## src/rtl/simon_seq_player.sv

```systemverilog
// Simon Says sequence memory and playback stage.
// Captures 2-bit colour codes on mem_load strobes, then replays the first
// min(play_len, count) entries as one-hot LED pulses with fixed on/off timing.
module simon_seq_player #(
  parameter int DEPTH      = 16,
  parameter int ON_CYCLES  = 8,
  parameter int OFF_CYCLES = 4
) (
  input  logic                     clk,
  input  logic                     rst_n,
  input  logic                     mem_load,
  input  logic [1:0]               mem_load_val,
  input  logic                     clear,
  input  logic                     play_start,
  input  logic [$clog2(DEPTH):0]   play_len,
  output logic [3:0]               led,
  output logic                     busy,
  output logic                     done,
  output logic [$clog2(DEPTH):0]   count,
  output logic                     full
);

  localparam int AW   = $clog2(DEPTH);
  localparam int CW   = AW + 1;
  localparam int TMAX = (ON_CYCLES > OFF_CYCLES) ? ON_CYCLES : OFF_CYCLES;
  localparam int TW   = (TMAX > 1) ? $clog2(TMAX) : 1;

  localparam logic [TW-1:0] ON_LD  = TW'(ON_CYCLES - 1);
  localparam logic [TW-1:0] OFF_LD = TW'(OFF_CYCLES - 1);

  localparam logic [1:0] S_IDLE = 2'd0;
  localparam logic [1:0] S_ON   = 2'd1;
  localparam logic [1:0] S_OFF  = 2'd2;
  localparam logic [1:0] S_DONE = 2'd3;

  logic [1:0]    mem_q [DEPTH];
  logic [1:0]    state_q, state_d;
  logic [TW-1:0] timer_q, timer_d;
  logic [AW-1:0] idx_q, idx_d;
  logic [CW-1:0] len_q, len_d;
  logic [CW-1:0] count_q, count_d;
  logic [CW-1:0] eff_len;
  logic          wr_en;
  logic          last;

  assign full    = (count_q == CW'(DEPTH));
  assign busy    = (state_q == S_ON) || (state_q == S_OFF);
  assign done    = (state_q == S_DONE);
  assign count   = count_q;
  assign eff_len = (play_len < count_q) ? play_len : count_q;
  assign wr_en   = mem_load && !full && !busy && !clear;
  assign last    = ({1'b0, idx_q} == (len_q - CW'(1)));

  // Drive the LED for the current entry only while in the ON state.
  always_comb begin
    led = '0;
    if (state_q == S_ON) led[mem_q[idx_q]] = 1'b1;
  end

  // Sequence memory write port; contents are not reset, count gates validity.
  always_ff @(posedge clk) begin
    if (wr_en) mem_q[count_q[AW-1:0]] <= mem_load_val;
  end

  // Playback FSM and write-pointer next state; clear overrides everything.
  always_comb begin
    state_d = state_q;
    timer_d = timer_q;
    idx_d   = idx_q;
    len_d   = len_q;
    count_d = count_q;
    if (wr_en) count_d = count_q + CW'(1);
    unique case (state_q)
      S_IDLE: begin
        if (play_start) begin
          if (eff_len != '0) begin
            len_d   = eff_len;
            idx_d   = '0;
            timer_d = ON_LD;
            state_d = S_ON;
          end else begin
            state_d = S_DONE;
          end
        end
      end
      S_ON: begin
        if (timer_q == '0) begin
          timer_d = OFF_LD;
          state_d = S_OFF;
        end else begin
          timer_d = timer_q - TW'(1);
        end
      end
      S_OFF: begin
        if (timer_q == '0) begin
          if (last) begin
            state_d = S_DONE;
          end else begin
            idx_d   = idx_q + AW'(1);
            timer_d = ON_LD;
            state_d = S_ON;
          end
        end else begin
          timer_d = timer_q - TW'(1);
        end
      end
      default: state_d = S_IDLE;
    endcase
    if (clear) begin
      count_d = '0;
      state_d = S_IDLE;
    end
  end

  // State registers with asynchronous active-low reset.
  always_ff @(posedge clk or negedge rst_n) begin
    if (!rst_n) begin
      state_q <= S_IDLE;
      timer_q <= '0;
      idx_q   <= '0;
      len_q   <= '0;
      count_q <= '0;
    end else begin
      state_q <= state_d;
      timer_q <= timer_d;
      idx_q   <= idx_d;
      len_q   <= len_d;
      count_q <= count_d;
    end
  end

endmodule

```

## config.mk

```make
export PLATFORM = asap7
export DESIGN_NAME = simon_seq_player
export DESIGN_NICKNAME = d
export VERILOG_FILES = /design/src/rtl/simon_seq_player.sv
export SDC_FILE = /design/constraint.sdc
export NUM_CORES = 1
export LEC_CHECK = 0
export ABC_AREA = 1
export BUFFER_PORTS_ARGS = -buffer_cell BUFx2_ASAP7_75t_R
export CAP_MARGIN = 40
export CORE_MARGIN = 2
export CORE_UTILIZATION = 55
export CORNER = BC
export DETAILED_ROUTE_END_ITERATION = 8
export GPL_TIMING_DRIVEN = 1
export PLACE_DENSITY = 0.82
export SYNTH_ARGS = -nofsm -noshare
export SYNTH_HDL_FRONTEND = slang
export SYNTH_SLANG_ARGS = --single-unit
```

## constraint.sdc

```tcl
# times in ps, capacitances in fF
create_clock -name clk -period 320 [get_ports clk]
set_clock_uncertainty 5 [all_clocks]
set_input_delay 64 -clock clk [delete_from_list [all_inputs] [get_ports clk]]
set_output_delay 64 -clock clk [all_outputs]
set_load 5 [all_outputs]
```

==> results.ini, run 1 <==
[run]
cap_violations = 0

[global_routing]
grtUsageTotal = 0.06250
grt_pass1_vias = 3151
grt_pass1_wl_mm = 1.491
grt_max_degree = 20
grt.overflow.total = 0

[finish]
stdcell_area_um2 = 53.89
nets = 446
drive_gt1_frac = 0.2230
mostFrequentLayoutCell = NOR2x1
final_cell_mix = 56 x NOR2x1, 52 x AO21x1, 44 x INVx1
n_antenna_cell = 0
filler_cell_count = 440
syn_to_final_growth_pct = 12.37

[die]
design.die.area_um2 = 177.9
die_width_um = 13.34
core_um2 = 82.27
rows = 33
num_io_pins = 24
start_util = 0.5829
die_y_um = 13.34

[routing]
wl_m3_um = 445
viasPerCell = 6.747
drt-m2-wl_um = 351
post_drt_wl_per_cell_um = 1.794
first_iter_violations = 61
dr_wl_m4_um = 86
ant_nets = 0
drc = 0
dr.pass1.iters = 4
wl_um = 899
vias = 3380

[worst_hold_path]
worstHoldPathType = in2async

[synthesis]
yosysWarnings = 1
avgSynthCellArea_um2 = 0.1236
yosysSeqAreaShare = 0.3448
synth_area_um2 = 47.95
synth_top_area_share = 0.1946
yosys.area.top_type = DFFHQNx1
synth_comb_area_leader = simple AND/OR/NAND/NOR gates
synth-simple-area-share = 0.3244
synth-xor-area-share = 0.01672
synthCells = 388
synth_compound_area_frac = 0.2375
yosys.area_share.adder = 0
synth-seq-cells = 51
ys_types = 33
synth_area_leaders = DFFHQNx1 19%, DFFASRHQNx1 15%, NOR2x1 10%, AO21x1 9.5%, NAND2x1 6.4%

[worst_setup_path]
r2r_setup_slack_ps = 63
crit_required_ps = 251
r2r_cells = 11
cp.arrival_ps = 257
cp-end-kind = output pin
r2r-end = timer_q[1]
crit_path_start_kind = register
reg2reg_from = count[1]
setup.worst_path.class = reg2out
path_max_fanout = 11

[timing]
fmax_mhz = 3070
worst_pin_slew_ps = 67.76
drv_slew = 0
rsz0062_at_grt = yes
final-hold-violation-count = 0
worst_slack_ps = -5.727
setup_tns_ps = -18.13
fin_crit_ps = 325.7
setup_viol = 4
maxSlewHeadroom = 0.7883
post-route-period-util = 1.018
hold_slack_ps = 16.35

[pwr]
power.share.combinational = 0.474
p_clk_frac = 0.201
swShare = 0.3976
switchingPower_w = 0.0004140
finalPower_w = 0.001041
powerDensity_nw_per_um2 = 19330
ir_drop_mv = 6.305
intPower_w = 0.0006274
leakage_nw = 33.31
seq_power_share = 0.326

[clocking]
clock_path_buffers = 2
ctsHtreeMaxLevel = 2
cts_tree = done
clock-sinks = 51
holdBufCountCts = 0
insertion_delay_ps = 43
cts_root_buf = BUFx2
clkTransAtPathRegs_ps = 36
numCtsBuffers = 5

[placement]
dp_hpwl_um = 682.9
gp_congestion = 0.5751
placedInstanceArea_um2 = 51.34
port_buffers = 23

[status]
violations = setup timing
status = complete, but fails checks

through the flow:
step | std cells | worst slack [ps] | util
finish | 501 | -5.727 | 0.6550
global route | 501 | -13.75 | 0.6550
CTS | 500 | -3.156 | 0.6539
detailed placement | 483 | 28.15 | 0.6240
global placement | 483 | 32.45 | 0.6240
floorplan | 406 | 47.79 | -
state kept, by name, indices dropped and copies added, names as in the netlist:
name     flops
mem_q       32
idx_q        4
state_q      2
count        5
timer_q      3
len_q        5
repair_timing:
item / CTS / global route
setup buffers: 9 / 1
endpoints found under the setup margin: 4 / 4
cloned: 0 / 0
resized for setup: 7 / 0
pin swaps: 4 / 4
hold endpoints to repair: 0 / 0
cells in the mapped netlist:
cell type    number
NAND3x1           9
OAI22x1           2
NOR2x1           57
OAI21x1          19
XNOR2x2           1
BUFx2            11
NAND2x2           6
AND2x4            1
OA211x2           3
AOI22x1           1
INVx1            46
OA21x2           11
AO22x1            2
OR5x1             3
AND2x2            8
DFFHQNx1         32
XOR2x2            4
AO21x1           52
OR2x2             2
AND3x1           19
NOR3x1            3
AND3x4            1
NOR2x2            8
INVx2             3
DFFASRHQNx1      19
AOI211x1          2
BUFx3             4
TIEHIx1           1
AND4x1            1
AOI21x1          18
NAND2x1          35
BUFx6f            2
OR4x1             2
worst max path at each step:
stage          startpoint     end  cells past startpoint
4_1_cts          idx_q[0]  led[2]                      9
3_3_place_gp     idx_q[1]  led[0]                     10
5_1_grt          idx_q[0]  led[2]                      9
3_5_place_dp     idx_q[1]  led[0]                     10
6_report         idx_q[0]  led[2]                      9
2_1_floorplan    idx_q[1]  led[0]                      9
area by class of cell:
type,instances,area [um^2],area share
inverter,49,2.216,0.04113
timing repair buffer,38,3.106,0.05763
tap,66,1.925,0.03571
tie,19,0.8311,0.01542
sequential,51,16.53,0.3068
multi-input combinational,270,27.80,0.5160
clock buffer,8,1.473,0.02733
per-layer routing:
layer,track usage,vias to the layer above,share of wire
M7,0,-,0
M6,0,0,0
M5,0.01157,0,0.017
M4,0.01596,18,0.096
M3,0.1296,219,0.49
M2,0.1442,1807,0.39
M1,-,1336,-
kinds of logic after synthesis:
kind of cell    Yosys count
compound gates          110
xor+xnor                  5
buf+inv                  66
flops                    51
other cells               1
simple gates            155
worst max-delay path, cell delays in order (launching register included):
cell and delay, ps:
DFFASRHQNx1 56, BUFx3 19, NOR2x2 19, AO22x1 24, INVx1 7, AO21x1 15
AOI21x1 11, OR4x1 34, NOR2x1 9, BUFx3 17
power groups by stage:
stage          sequential [W]  clock (W)  combinational [W]
2_1_floorplan        0.000332          0           0.000439
3_3_place_gp         0.000347          0           0.000462
3_5_place_dp         0.000347          0           0.000468
4_1_cts              0.000339   0.000210           0.000491
5_1_grt              0.000342   0.000217           0.000514
6_report             0.000339   0.000209           0.000493
Note: power is estimated with default switching activity, not from simulation.
==> run 2, diff against run 1 <==
--- a/config.mk
+++ b/config.mk
@@ -6,5 +6,5 @@
 export NUM_CORES = 1
 export LEC_CHECK = 0
-export ABC_AREA = 1
+export ABC_AREA = 0
 export BUFFER_PORTS_ARGS = -buffer_cell BUFx2_ASAP7_75t_R
 export CAP_MARGIN = 40
@@ -14,5 +14,5 @@
 export DETAILED_ROUTE_END_ITERATION = 8
 export GPL_TIMING_DRIVEN = 1
-export PLACE_DENSITY = 0.82
+export PLACE_DENSITY = 0.83
 export SYNTH_ARGS = -nofsm -noshare
 export SYNTH_HDL_FRONTEND = slang
==> constraint.sdc (replaced) <==
# times in ps, capacitances in fF
create_clock -name clk -period 320 [get_ports clk]
set_clock_uncertainty 5 [all_clocks]
set_input_delay 0 -clock clk [delete_from_list [all_inputs] [get_ports clk]]
set_output_delay 0 -clock clk [all_outputs]
set_load 5 [all_outputs]
==> run 2 against run 1 <==
Compared with the run above: non-clock buffer count rose by 17; first-iteration DRC count rose by 110%; the flow now finishes without violations; area after synthesis fell by 8.9%; clock power fell by 35%; flip-flop and latch count did not move; die area fell by 6.3%; largest power group unchanged; sequential share of layout area rose by 2.4 points; global-route usage barely moved; utilization fell by 0.16 points; hold slack got worse by 16 ps.
==> results.ini, run 2 <==
[synthesis]
synth_top_area_share = 0.2136
yosysSeqAreaShare = 0.3785
yosys.area.top_type = DFFHQNx1
synthCells = 342
yosysMostFrequentCell = AO21x1
yosysWarnings = 1
avgSynthCellArea_um2 = 0.1277
ys_types = 39
synth-async-reset-ratio = 0.3725
synth-seq-cells = 51
synth-main-ff-cell = DFFHQNx1
synth_commonest_cells = 42 x AO21x1, 33 x INVx1, 32 x DFFHQNx1, 32 x NAND2x1, 28 x NOR2x1
synth_area_leaders = DFFHQNx1 21%, DFFASRHQNx1 16%, AO21x1 8.4%, NAND2x1 6.4%, NOR2x1 5.6%
synth_area_um2 = 43.68

[finish]
n_antenna_cell = 0
multi_input_area_um2 = 24.20
drive_gt1_frac = 0.3570
largest_register_ffs = 32
final_cell_mix = 58 x BUFx2, 42 x AO21x1, 33 x INVx1
seqCellArea_um2 = 16.53
mostFrequentLayoutCell = BUFx2
final_cells = 473
filler_cell_count = 406
nets = 420
syn_to_final_growth_pct = 14.45

[die]
num_io_pins = 24
design.die.area_um2 = 166.7
core_um2 = 76.52
start_util = 0.5709
die_width_um = 12.91
rows = 32
die_y_um = 12.91

[placement]
dp.cells = 435
dp_hpwl_um = 610.8
gp_congestion = 0.5463
port_buffers = 23

[timing]
setup_viol = 0
final-hold-violation-count = 0
post-route-period-util = 0.9261
rsz0062_at_grt = no
setup_tns_ps = 0
drv_slew = 0
maxSlewHeadroom = 0.7234
fin_crit_ps = 296.4
worst_pin_slew_ps = 88.50
fmax_mhz = 3374

[global_routing]
grt.m2_usage = 0.1465
grtUsageTotal = 0.06276
m4_usage = 0.01483
grt_pass1_vias = 2966
grt_max_degree = 32
grt.busiest_layer = M2
grt.overflow.total = 0
grt_pass1_wl_mm = 1.390
use_m3 = 0.1270

[worst_setup_path]
setup.worst_path.class = reg2out
slowest_stage = DFFASRHQNx1
path_max_fanout = 31
critPathMaxStageDelay_ps = 43
crit_family = buffers and inverters
path_cells = BUFx3 -> INVx1 -> OA211x2 -> AO21x1 -> OA211x2 -> OR2x2 -> AND3x1 -> BUFx2
cpMostUsedCell = OA211x2
crit_path_start_kind = register
crit_required_ps = 315
cp-end-kind = output pin
path_buf_inv = 3
cp.arrival_ps = 291

[routing]
wl_um = 848
ant_nets = 0
dr_wl_m4_um = 79
viasPerCell = 6.681
drc = 0
drt-m2-wl_um = 316
vias = 3160
dr.pass1.iters = 4
wl_m3_um = 426
post_drt_wl_per_cell_um = 1.793
first_iter_violations = 131

[worst_hold_path]
worstHoldPathType = in2async

[clocking]
cts_tree = done
cts_root_buf = BUFx2
insertion_delay_ps = 43
clock_path_buffers = 2
clock-sinks = 51
cts_setup_buffers = 0
clkTransAtPathRegs_ps = 35
numCtsBuffers = 5
ctsHtreeMaxLevel = 2

[pwr]
leakage_nw = 30.18
ir_drop_mv = 4.415
powerDensity_nw_per_um2 = 17570

[status]
status = finished, final reports clean

[run]
cap_violations = 0

[run 2: final cells by class]
class,count,share of cell area
well taps,64,0.03733
inverters,36,0.03354
clock buffers,7,0.01546
multi-input cells,240,0.4841
repair buffers,55,0.08078
flip-flops and latches,51,0.3307
tie cells,19,0.01662
clock inverters,1,0.001458
[run 2: report_power, final]
group / total [W] / switching (W) / leakage [nW] / internal [W]
Sequential: 0.000336 / 0.0000529 / 6.40 / 0.000283
Combinational: 0.000407 / 0.000207 / 23.1 / 0.000200
Clock: 0.000135 / 0.0000766 / 0.647 / 0.0000586
Total: 0.000878 / 0.000337 / 30.2 / 0.000542
[run 2: repair_timing]
item,CTS,global route
endpoints found under the setup margin,0,0
hold buffers,30,0
resized for setup,0,0
endpoints found under the hold margin,63,0
[run 2: cells by family after synthesis]
logic type,after synthesis,share of synthesized area
and+or+nand+nor,127,0.2687
AOI/OAI and AO/OA,106,0.2590
DFF,51,0.3785
buffers and inverters,50,0.06642
xor gates and xnor gates,7,0.02637
other,1,0.001001
[run 2: path summary, 6_finish.rpt]
| check | slack (ps) | cells past startpoint | end | from |
|---|---|---|---|---|
| worst max register to register | 39 | 11 | count[2] | state_q[0] |
| worst min register to register | 40 | 1 | timer_q[2] | timer_q[2] |
| worst min-delay path | 0.1 | 5 | count[0] | rst_n |
| min in group clk | 3 | 5 | len_q[4] | play_start |
| worst max-delay path | 24 | 8 | led[3] | idx_q[0] |
| max in group asynchronous | 291 | 5 | len_q[4] | rst_n |
[run 2: routing by layer]
layer  up-vias  part of all wire
M7           -                 0
M6           0                 0
M5           0             0.031
M4          25             0.093
M3         193              0.50
M2        1673              0.37
M1        1269                 -
[run 2: worst min-delay path, cell delays in order]
cell and delay, ps:
BUFx2 10, BUFx2 11, BUFx2 11, BUFx2 11, BUFx2 33
[run 2: metrics by stage]
step / setup slack [ps] / power, W / instance area [um^2] / utilization / hold slack, ps
floorplan: 72.44 / 0.0006923 / 44.47 / - / -21.90
global placement: 52.54 / 0.0007375 / 46.96 / 0.6138 / 4.337
detailed placement: 49.46 / 0.0007416 / 46.96 / 0.6138 / 4.789
CTS: 24.23 / 0.0008787 / 49.99 / 0.6534 / 1.252
global route: 15.53 / 0.0009058 / 49.99 / 0.6534 / 0.8181
finish: 23.64 / 0.0008785 / 49.99 / 0.6534 / 0.1254
==> run 3, diff against run 2 <==
- SETUP_SLACK_MARGIN: not set -> 30.0
==> run 3 against run 2 <==
Compared with the run above: the flow now finishes with violations (hold timing); non-clock buffer count rose by 3; clock power is essentially flat; worst setup slack improved by 15 ps; sequential share of layout area is 0.22 points lower; hold slack worse by 0.15 ps; largest power group unchanged; highest routed layer unchanged.
==> results.ini, run 3 (synthesis gave the netlist of run 2 again) <==
[placement]
gp_congestion = 0.5463
port_buffers = 23
dp.cells = 435
dp_hpwl_um = 610.8

[worst_setup_path]
r2r-end = count[2]
path_cells = BUFx3 -> INVx2 -> OA211x2 -> AO21x1 -> OA211x2 -> OR2x2 -> AND3x1 -> BUFx2
reg2reg_from = state_q[0]
cpMostUsedCell = OA211x2
crit_path_start_kind = register
r2r_cells = 11
critPathMaxStageDelay_ps = 43
path_buf_inv = 3
setup.worst_path.class = reg2out
r2r_setup_slack_ps = 40
cp.arrival_ps = 276
cp.depth = 8
crit_family = buffers and inverters
cp-end-kind = output pin
path_max_fanout = 31
slowest_stage = DFFASRHQNx1
crit_required_ps = 315

[finish]
mostFrequentLayoutCell = BUFx2
final_cells = 476
largest_register_ffs = 32
drive_gt1_frac = 0.3641
syn_to_final_growth_pct = 15.22
final_cell_mix = 58 x BUFx2, 42 x AO21x1, 32 x INVx1, 32 x NAND2x1, 32 x DFFHQNx1
fin_util = 0.6578
n_antenna_cell = 0
filler_cell_count = 407
nets = 423
seqCellArea_um2 = 16.53
multi_input_area_um2 = 24.20

[clocking]
numCtsBuffers = 5
clock_path_buffers = 2
ctsHtreeMaxLevel = 2
cts_root_buf = BUFx2
insertion_delay_ps = 43
cts_tree = done
clkTransAtPathRegs_ps = 35
clock-sinks = 51

[timing]
setup_tns_ps = 0
fin_crit_ps = 281.3
maxSlewHeadroom = 0.7642
drv_slew = 0
hold_slack_ps = -0.02964
worst_pin_slew_ps = 75.45
setup_viol = 0
final-hold-violation-count = 1
post-route-period-util = 0.8790
fmax_mhz = 3555
rsz0062_at_grt = no

[routing]
dr.pass1.iters = 4
ant_nets = 0
drc = 0
post_drt_wl_per_cell_um = 1.792
first_iter_violations = 111
viasPerCell = 6.687
vias = 3183
wl_um = 853

[status]
status = complete, but fails checks
violations = hold timing

[global_routing]
grt.m2_usage = 0.1465
grt.overflow.total = 0
grtUsageTotal = 0.06276
m4_usage = 0.01483
use_m3 = 0.1270
grt_max_degree = 32
grt_pass1_wl_mm = 1.390
grt_pass1_vias = 2966
grt.busiest_layer = M2

[worst_hold_path]
worstHoldPathType = in2async

[pwr]
power.share.combinational = 0.476
leakage_nw = 30.69
finalPower_w = 0.0008885
powerDensity_nw_per_um2 = 17650
ir_drop_mv = 4.499
seq_power_share = 0.371
p_clk_frac = 0.153
intPower_w = 0.0005482
switchingPower_w = 0.0003403
swShare = 0.3830

[run]
cap_violations = 0

[die]
start_util = 0.5709
rows = 32
design.die.area_um2 = 166.7
num_io_pins = 24
die_y_um = 12.91
core_um2 = 76.52
die_width_um = 12.91

run 3: cell count changes in the layout (fill, tap and decap cells not counted), sizes merged:
| cell | before | now |
|---|---|---|
| BUF | 62 | 65 |
run 3: worst reg2reg max path, stage delays in order, from the launching register on:
cell	delay [ps]
DFFASRHQNx1	63
INVx4	14
NOR2x2	20
NOR2x2	18
INVx4	8
OR3x2	32
INVx2	10
AND3x1	46
XNOR2x1	13
OR3x1	21
BUFx2	13
INVx1	5
run 3: cell type report:
type | count | share of cell area
inverter | 36 | 0.03360
tie | 19 | 0.01651
clock inverter | 1 | 0.001448
clock buffer | 7 | 0.01535
multi-input combinational | 240 | 0.4809
tap | 64 | 0.03708
sequential | 51 | 0.3285
timing repair buffer | 58 | 0.08662
run 3: worst max-delay path by stage:
stage / start / to / slack [ps]
CTS: idx_q[1] / led[1] / 33
floorplan: state_q[0] / count[4] / 72
detailed placement: state_q[0] / mem_q[3][1] / 49
finish: idx_q[0] / led[3] / 39
global placement: state_q[0] / mem_q[3][1] / 53
global route: state_q[0] / count[2] / 30
run 3: what timing repair did:
action,CTS,global route
hold buffers,30,0
setup buffers,0,3
setup endpoints to repair,4,5
endpoints found under the hold margin,63,0
gates resized for setup,1,0
run 3: per-stage QoR:
stage,setup slack (ps),instance area (um^2)
after floorplan,72.44,44.47
after CTS,32.97,50.01
after detailed placement,49.46,46.96
final,38.73,50.33
after global placement,52.54,46.96
after global routing,30.33,50.33
run 3: metal layers:
layer  vias to the layer above  wire [um]
M3                         182        429
M2                        1701        320
M1                        1275          -
M4                          25         78
M6                           0          0
M5                           0         26
M7                           -          0
run 3: power groups by stage:
stage | clock network [W] | logic (W) | registers, W
finish | 0.000136 | 0.000423 | 0.000330
global route | 0.000142 | 0.000440 | 0.000333
CTS | 0.000136 | 0.000407 | 0.000337
detailed placement | 0 | 0.000396 | 0.000345
global placement | 0 | 0.000393 | 0.000344
floorplan | 0 | 0.000360 | 0.000332
